**config.mk**
```make
export PLATFORM = ihp-sg13g2
export DESIGN_NAME = vga_frame_scheduler
export DESIGN_NICKNAME = d
export VERILOG_FILES = /design/src/rtl/vga_frame_scheduler.sv
export SDC_FILE = /design/constraint.sdc
export NUM_CORES = 1
export LEC_CHECK = 0
export BUFFER_PORTS_ARGS = -buffer_cell sg13g2_buf_1
export CORE_UTILIZATION = 45
export CTS_CLUSTER_DIAMETER = 60
export CTS_CLUSTER_SIZE = 7
export DETAILED_ROUTE_END_ITERATION = 16
export HOLD_SLACK_MARGIN = 0.03
export PLACE_DENSITY_LB_ADDON = 0.08
export SLEW_MARGIN = 20
export SYNTH_ARGS = -nofsm -noshare
export SYNTH_HDL_FRONTEND = slang
export SYNTH_SLANG_ARGS = --single-unit
```
**constraint.sdc**
```tcl
create_clock -name inputclk -period 3.55 [get_ports inputclk]
set_input_delay 0.1775 -clock inputclk [delete_from_list [all_inputs] [get_ports inputclk]]
set_output_delay 0.1775 -clock inputclk [all_outputs]
set_load 0.01 [all_outputs]
```
**src/rtl/vga_frame_scheduler.sv**
```systemverilog
// -----------------------------------------------------------------------------
// vga_frame_scheduler
//
// Vertical sequencer for a 640x480 VGA frame plus arbiter for the single-port
// synchronous frame-buffer RAM. Lines are counted from the horizontal
// generator's linetic pulse. Display scan-out owns the RAM whenever it needs a
// pixel. A one-entry write buffer drains into any cycle without a fetch.
//
// Parameters
//   PIXW        pixel data width
//   AW          frame-buffer address width (307200 words used)
//
// Ports
//   inputclk    pixel clock (25 MHz), shared with the horizontal generator
//   reset_b     asynchronous reset, active HIGH despite the name
//   linetic     one-cycle pulse on the last clock of each 800-clock line
//   Hdisplay    high during the 640 active pixels of a line
//   wr_valid    writer offers a pixel (wr_addr / wr_data)
//   wr_ready    write buffer is empty and can accept
//   wr_err      one-cycle pulse when a buffered write is out of range and dropped
//   vsync_n     vertical sync, active low (lines 0-1)
//   Vdisplay    current line is an active display line (lines 35-514)
//   frame_tic   one-cycle pulse on the last clock of the frame
//   mem_addr    RAM address (pixel fetch address or draining write address)
//   mem_we      RAM write enable
//   mem_wdata   RAM write data
//   pixel_valid RAM read data is a display pixel this cycle
// -----------------------------------------------------------------------------
module vga_frame_scheduler #(
    parameter int PIXW = 8,
    parameter int AW   = 19
) (
    input  logic            inputclk,
    input  logic            reset_b,
    input  logic            linetic,
    input  logic            Hdisplay,
    input  logic            wr_valid,
    input  logic [AW-1:0]   wr_addr,
    input  logic [PIXW-1:0] wr_data,
    output logic            wr_ready,
    output logic            wr_err,
    output logic            vsync_n,
    output logic            Vdisplay,
    output logic            frame_tic,
    output logic [AW-1:0]   mem_addr,
    output logic            mem_we,
    output logic [PIXW-1:0] mem_wdata,
    output logic            pixel_valid
);

    localparam logic [9:0]    LAST_LINE  = 10'd524;
    localparam logic [9:0]    VSYNC_END  = 10'd2;
    localparam logic [9:0]    VDISP_FROM = 10'd35;
    localparam logic [9:0]    VDISP_TO   = 10'd515;
    localparam logic [AW-1:0] FB_WORDS   = AW'(307200);

    typedef enum logic {
        BUF_EMPTY = 1'b0,
        BUF_FULL  = 1'b1
    } buf_state_t;

    buf_state_t      r_state;
    buf_state_t      w_next_state;
    logic [9:0]      r_vcount;
    logic [AW-1:0]   r_pix_addr;
    logic [AW-1:0]   r_buf_addr;
    logic [PIXW-1:0] r_buf_data;
    logic            r_pixel_valid;
    logic            w_fetch;
    logic            w_accept;

    // ------------------------------------------------------------------
    // Vertical decodes: combinational from the registered line count.
    // ------------------------------------------------------------------
    assign vsync_n   = ~(r_vcount < VSYNC_END);
    assign Vdisplay  = (r_vcount >= VDISP_FROM) & (r_vcount < VDISP_TO);
    assign frame_tic = linetic & (r_vcount == LAST_LINE);
    assign w_fetch   = Hdisplay & Vdisplay;

    assign wr_ready    = (r_state == BUF_EMPTY);
    assign pixel_valid = r_pixel_valid;

    // ------------------------------------------------------------------
    // Line counter, scan-out address and read-valid pipeline.
    // ------------------------------------------------------------------
    // NOTE: sequential state uses non-blocking assignments so every register
    // samples the pre-edge values of its neighbours regardless of block order.
    always_ff @(posedge inputclk or posedge reset_b) begin
        if (reset_b) begin
            r_vcount      <= '0;
            r_pix_addr    <= '0;
            r_pixel_valid <= 1'b0;
        end else begin
            r_pixel_valid <= w_fetch;
            if (linetic) begin
                r_vcount <= (r_vcount == LAST_LINE) ? '0 : r_vcount + 10'd1;
            end
            // linetic and Hdisplay never coincide, so clear and increment
            // are mutually exclusive.
            if (frame_tic) begin
                r_pix_addr <= '0;
            end else if (w_fetch) begin
                r_pix_addr <= r_pix_addr + AW'(1);
            end
        end
    end

    // ------------------------------------------------------------------
    // Write buffer: state register (validity) and payload.
    // ------------------------------------------------------------------
    always_ff @(posedge inputclk or posedge reset_b) begin
        if (reset_b) begin
            r_state <= BUF_EMPTY;
        end else begin
            r_state <= w_next_state;
        end
    end

    // NOTE: the payload carries no reset; its contents only matter while
    // r_state says FULL, and reset forces EMPTY.
    always_ff @(posedge inputclk) begin
        if (w_accept) begin
            r_buf_addr <= wr_addr;
            r_buf_data <= wr_data;
        end
    end

    // ------------------------------------------------------------------
    // Next state and RAM port mux. Scan-out always wins; a full buffer
    // leaves in the first non-fetch cycle, either written or dropped.
    // ------------------------------------------------------------------
    // NOTE: every output of this block is given a default first so no path
    // leaves a signal unassigned (which would infer a latch).
    always_comb begin
        w_next_state = r_state;
        w_accept     = 1'b0;
        wr_err       = 1'b0;
        mem_we       = 1'b0;
        mem_addr     = r_pix_addr;
        mem_wdata    = r_buf_data;
        case (r_state)
            BUF_EMPTY: begin
                if (wr_valid) begin
                    w_accept     = 1'b1;
                    w_next_state = BUF_FULL;
                end
            end
            BUF_FULL: begin
                if (!w_fetch) begin
                    w_next_state = BUF_EMPTY;
                    if (r_buf_addr < FB_WORDS) begin
                        mem_we   = 1'b1;
                        mem_addr = r_buf_addr;
                    end else begin
                        wr_err = 1'b1;
                    end
                end
            end
            default: w_next_state = BUF_EMPTY;
        endcase
    end

endmodule

```
==> qor.yml, run 1 <==
floorplan:
  chipHeight_um: 143.4
  dieArea_um2: 20550
  core_area_um2: 11430
  taps: 0
  ios: 66
  die_x_um: 143.4
  start_util_pct: 46.22
  rows: 28
yosys:
  ys_ff_latch: 58
  yosysWarnings: 1
  synth_top_area_share_pct: 53.78
  synthTopCellsByArea: "dfrbpq_1, mux2_1, o21ai_1"
  syn_inst: 268
  synth_top_flop_cell: "dfrbpq_1"
  synth_top_cell_by_area: "dfrbpq_1"
  avgSynthCellArea_um2: 19.71
  synth_area_um2: 5284
  ys_seq_area_share_pct: 53.78
  synth.distinct_cells: 32
drt:
  ant_nets: 0
  initialDrtViolationCount: 76
  wl_per_cell_um: 22.69
  first_pass_iters: 4
  totalWireLength_um: 9369
  vias: 2261
  remaining_drc_errors: 0
  viasPerCell: 5.475
critical_path:
  reg2reg_depth: 5
  r2r_end: "r_pix_addr[17]"
  reg2reg_slack_ns: 1.92
  rr_startpoint: "r_pix_addr[0]"
  critPathArrivalTime_ns: 2.02
  crit_type: "reg -> out"
  cp-end-kind: "primary output"
  start_kind: "flop"
  cp_max_fo: 8
  crit_required_ns: 3.37
global_route:
  metal3_usage_pct: 10.85
  grt_pass1_vias: 2451
  antenna_found_initial: 0
  grt_pass1_wl_um: 15640
  busiest_layer: "Metal2"
  grt_start_max_net_pins: 17
  grt_usage_pct: 6.847
  overflow: 0
  grt_use_metal4_pct: 0
  metal2_usage_pct: 17.26
flow_run:
  maxCapViolCount: 0
cts:
  cts_buffer_depth: 2
  clk_pin_slew_worst_paths_ns: 0.03
  clock_latency_ns: 0.33
  clock-sinks: 58
  htree_levels: 4
  cts_setup_buffers: 0
  cts_tree: "done"
  cts_buffers: 17
  cts_root_buf: "buf_4"
timing:
  skew_ns: 0.002974
  setup_viol: 0
  fanout_violations: 1
  min_period_ns: 2.201
  fin_crit_sh_pct: 62.00
  tightest_slew_ns: 0.4227
  timing.final.ws_setup_ns: 1.349
  hold_viol: 0
  rsz0062_at_grt: "false"
  fmax_mhz: 454.4
  drv_slew: 0
  slew_headroom_pct: 83.14
  tns_ns: 0
layout:
  most-common-layout-cells: "buf_1, dfrbpq_1, mux2_1, tiehi, dlygate4sd3_1"
  area_growth_pct: 28.43
  finalNonFillerCells: 413
  final_area_um2: 6786
  diodes: 0
  final_common_cell: "buf_1"
  nNetsFinal: 441
  drive_gt1_share_pct: 5.811
pwr:
  ir_worst_vdd_uv: 4069
  finalPower_mw: 2.115
  power.density_nw_per_um2: 311.6
  leakagePower_nw: 329.0
hold_path:
  hp-class: "in -> reg"
  whs_endpoint: "r_buf_addr[1]"
  hold_depth: 2
  worstHoldStart: "wr_addr[1]"
outcome:
  violations: "fanout limit"
  status: "complete, but fails checks"
placement:
  hpwl_um: 6917
  port_buffers: 65
  pre_cts_slack_ns: 1.656
  dp_cells: 365
  placed_area_um2: 5953
  gp_congestion: 0.5082
==> critical path, cell delays in order, from the launching register on <==
cell      delay [ns]
dfrbpq_1        0.24
nand2_1         0.13
and2_1          0.10
a221oi_1        0.36
and3_1          0.29
buf_1           0.26
mux2_2          0.23
buf_1           0.09
==> layout make-up <==
cell class | count | area [um^2]
clock buffer | 17 | 391.9
clock inverter | 6 | 32.66
fill | 622 | 4645
inverter | 11 | 59.88
multi-input combinational | 186 | 2253
sequential | 58 | 2841
tie | 27 | 196.0
timing repair buffer | 108 | 1011
==> power by group <==
group          internal (mW)  switching [mW]
Combinational          0.222           0.198
Clock                  0.344           0.187
Sequential              1.08          0.0823
Total                   1.65           0.468
==> Yosys cell counts, types with 3 or more instances <==
cell	n
or2_1	4
xor2_1	4
inv_1	11
nor2b_1	4
a21oi_1	19
or3_1	14
or4_1	3
buf_1	9
nand2_1	13
nor2_1	11
nand3_1	13
dfrbpq_1	58
o21ai_1	22
mux2_1	44
nor3_1	5
nand4_1	6
xnor2_1	5
==> state kept, by name, summed over array words and instances (netlist names) <==
| signal | cells |
|---|---|
| r_buf_addr | 19 |
| r_vcount | 10 |
| pixel_valid | 1 |
| mem_wdata | 8 |
| r_pix_addr | 19 |
| r_state | 1 |
==> metal layers <==
metal	vias up	part of all wire, %	wire length (um)
Metal1	1262	-	-
Metal2	988	56	5253
Metal3	11	44	4079
Metal4	0	0.38	36
Metal5	-	0	0
==> cells by family after synthesis <==
| group | Yosys count | synth area share [%] |
|---|---|---|
| simple gates | 88 | 16.93 |
| flops | 58 | 53.78 |
| xor+xnor | 9 | 2.473 |
| other cells | 1 | 0.1374 |
| buf+inv | 23 | 3.434 |
| compound gates | 44 | 7.760 |
| mux | 45 | 15.49 |
==> how the worst max path moves through the flow <==
| stage | endpoint | startpoint | depth (start not counted) |
|---|---|---|---|
| after floorplan | mem_addr[10] | r_vcount[2] | 8 |
| after global placement | mem_addr[2] | r_vcount[0] | 7 |
| after detailed placement | mem_addr[2] | r_vcount[0] | 7 |
| after CTS | mem_addr[2] | r_vcount[0] | 7 |
| after global routing | mem_addr[2] | r_vcount[0] | 7 |
| final | mem_addr[2] | r_vcount[0] | 7 |
==> metrics by stage <==
step / util [%] / hold slack (ns)
global placement: 52.08 / 0.2990
detailed placement: 52.08 / 0.3003
finish: 59.37 / 0.04706
CTS: 58.79 / 0.03169
global route: 59.37 / 0.03088
floorplan: - / 0.2766
==> timing repair <==
action,in CTS,in global routing
gates resized for setup,0,0
hold endpoints to repair,21,4
endpoints found under the setup margin,0,0
hold buffers,21,4
Note: power is estimated with default switching activity, not from simulation.
==> run 2: changes to the inputs <==
- clock period: 3.55 -> 1.9 ns (I/O delays scaled with it)
==> run 2 against run 1 <==
The flow still finishes with violations (fanout limit). Routed wire length is 2.0% lower. Final cell count is 1.5% higher. Sequential share of layout area is 0.53 points lower. Flip-flop and latch count stayed put. Worst hold slack worse by 0.0029 ns. Non-clock buffer count is 6 higher. Clock power is 88% higher. Sequential power is 88% higher.
==> qor.yml, run 2 (synthesis results as in run 1) <==
outcome:
  status: "complete, but fails checks"
  violations: "fanout limit"
timing:
  drv_slew: 0  # unchanged
  fanout_violations: 1  # unchanged
  fin_crit_sh_pct: 94.41
  min_period_ns: 1.794
  setup_viol: 0  # unchanged
  timing.final.ws_setup_ns: 0.1062  # -1.243 ns
  skew_ns: 0.004116  # +0.001142 ns
  fmax_mhz: 557.5
  hold_viol: 0  # unchanged
  tightest_slew_ns: 0.3977  # -0.02501 ns
  slew_headroom_pct: 84.14  # +1.0 points
drt:
  wl_per_cell_um: 21.91  # -3.4%
  wl_metal3_um: 4049  # -0.74%
  remaining_drc_errors: 0  # unchanged
  first_pass_iters: 4  # unchanged
  viasPerCell: 5.430  # -0.82%
  routed.top_layer: "Metal4"
  initialDrtViolationCount: 96  # +26%
  metal2Wirelength_um: 5104  # -2.8%
  totalWireLength_um: 9181  # -2.0%
  vias: 2275  # +0.62%
  ant_nets: 0  # unchanged
  route.metal4.wl_um: 28  # -22%
flow_run:
  maxCapViolCount: 0  # unchanged
critical_path:
  critPathArrivalTime_ns: 1.70  # -0.32 ns
  crit_type: "reg -> out"
  reg2reg_slack_ns: 0.48  # -1.44 ns
  cpMostUsedCell: "buf_2"
  crit_required_ns: 1.80  # -1.57 ns
  rr_startpoint: "r_vcount[5]"
  cp-end-kind: "primary output"
  reg2reg_depth: 5  # unchanged
  cp_max_fo: 8  # unchanged
  max_stage_delay_ns: 0.23  # -0.13 ns
  start_kind: "flop"
  path_cells: "nand2_1 -> and2_1 -> a221oi_1 -> buf_2 -> and3_2 -> buf_2 -> mux2_2 -> buf_1"
  cp_slowest_cell: "dfrbpq_1"
  r2r_end: "r_pix_addr[8]"
layout:
  most-common-layout-cells: "buf_1, dfrbpq_1, mux2_1, dlygate4sd3_1, tiehi"
  finalNonFillerCells: 419  # +1.5%
  area_growth_pct: 30.08
  final_common_cell: "buf_1"
  drive_gt1_share_pct: 7.399  # +1.6 points
  post-route-util_pct: 60.13  # +0.76 points
  diodes: 0  # unchanged
  largestRegisters: "r_buf_addr: 19 flops, r_pix_addr: 19 flops, r_vcount: 10 flops"
  nNetsFinal: 447  # +1.4%
floorplan:
  start_util_pct: 46.22  # unchanged
  core_area_um2: 11430  # unchanged
  taps: 0  # unchanged
  chipHeight_um: 143.4  # unchanged
  rows: 28  # unchanged
  die_x_um: 143.4  # unchanged
  ios: 66  # unchanged
  dieArea_um2: 20550  # unchanged
placement:
  hpwl_um: 6772  # -2.1%
  dp_cells: 367  # +0.55%
  port_buffers: 65  # unchanged
  pre_cts_slack_ns: 0.2359  # -1.420 ns
  gp_congestion: 0.5034  # -0.94%
cts:
  clock_latency_ns: 0.33  # about the same
  clock-sinks: 58  # unchanged
  cts_buffers: 17  # unchanged
  cts_buffer_depth: 2  # unchanged
  clk_pin_slew_worst_paths_ns: 0.03  # about the same
  htree_levels: 4  # unchanged
  cts_root_buf: "buf_4"
  cts_tree: "done"
pwr:
  pwr-share-comb_pct: 20.1  # +0.3 points
  p_seq_share_pct: 54.7  # -0.3 points
  swShare_pct: 22.26  # +0.14 points
  clkPwrFrac_pct: 25.1  # about the same
  p_switching_uw: 885.1  # +89%
  leakagePower_nw: 328.3  # -0.22%
  power.density_nw_per_um2: 578.5  # +86%
  p_int_mw: 3.091  # +88%
  ir_worst_vdd_uv: 11870  # +190%
global_route:
  overflow: 0  # unchanged
  grt_pass1_wl_um: 15260  # -2.4%
  antenna_found_initial: 0  # unchanged
  grt_start_max_net_pins: 17  # unchanged
  grt_pass1_vias: 2495  # +1.8%
  grt_usage_pct: 6.703  # -0.14 points
hold_path:
  hp-class: "in -> async"
[run 2: through the flow]
| step | area (um^2) | hold WS, ns | setup TNS (ns) | total power, mW |
|---|---|---|---|---|
| 2_1_floorplan | 5472 | 0.2097 | 0 | 2.724 |
| 3_3_place_gp | 5969 | 0.2816 | 0 | 2.952 |
| 3_5_place_dp | 5969 | 0.2844 | 0 | 2.957 |
| 4_1_cts | 6855 | 0.03660 | -0.006552 | 4.005 |
| 5_1_grt | 6873 | 0.03962 | -0.1479 | 4.185 |
| 6_report | 6873 | 0.04411 | 0 | 3.976 |
[run 2: power groups by stage]
stage / clock (mW) / combinational (mW) / sequential, mW
3_3_place_gp: 0 / 0.765 / 2.19
4_1_cts: 1.02 / 0.810 / 2.18
3_5_place_dp: 0 / 0.765 / 2.19
2_1_floorplan: 0 / 0.567 / 2.16
6_report: 0.999 / 0.801 / 2.18
5_1_grt: 1.08 / 0.898 / 2.21
[run 2: worst max path at each step]
| stage | start | endpoint | slack, ns | depth (start not counted) |
|---|---|---|---|---|
| global placement | r_vcount[0] | mem_addr[2] | 0.27 | 7 |
| floorplan | r_vcount[2] | mem_addr[10] | 0.67 | 8 |
| finish | r_vcount[0] | mem_addr[2] | 0.11 | 8 |
| global route | r_vcount[0] | wr_err | -0.03 | 9 |
| detailed placement | r_vcount[0] | mem_addr[2] | 0.24 | 7 |
| CTS | r_vcount[0] | mem_addr[2] | -0.007 | 7 |
[run 2: cell type report]
type                    instances  area (um^2)
repair buffers                114         1090
fillers                       596         4558
clock buffers                  17        391.9
inverters                      11        59.88
clock inverters                 6        32.66
tie cells                      27        196.0
multi-input cells             186         2261
flip-flops and latches         58         2841
[run 2: what timing repair did]
item                       in CTS  in global routing
hold endpoints to repair       29                  0
setup buffers                   0                  1
gates resized for setup         3                  2
hold buffers                   28                  0
gates cloned                    0                  0
pin swaps                       0                  0
setup endpoints to repair      14                 18
[run 2: worst max-delay path, delay by kind of cell (launching register included)]
| family | cells | cell delay (ns) |
|---|---|---|
| buf+inv | 3 | 0.39 |
| flops | 1 | 0.23 |
| mux | 1 | 0.20 |
| compound gates | 1 | 0.14 |
| simple gates | 3 | 0.40 |
[run 2: routing by layer]
layer   global-route usage, %  up-vias
Metal1                      -     1276
Metal2                  17.03      989
Metal3                  10.52       10
Metal4                      0        0
Metal5                      0        -
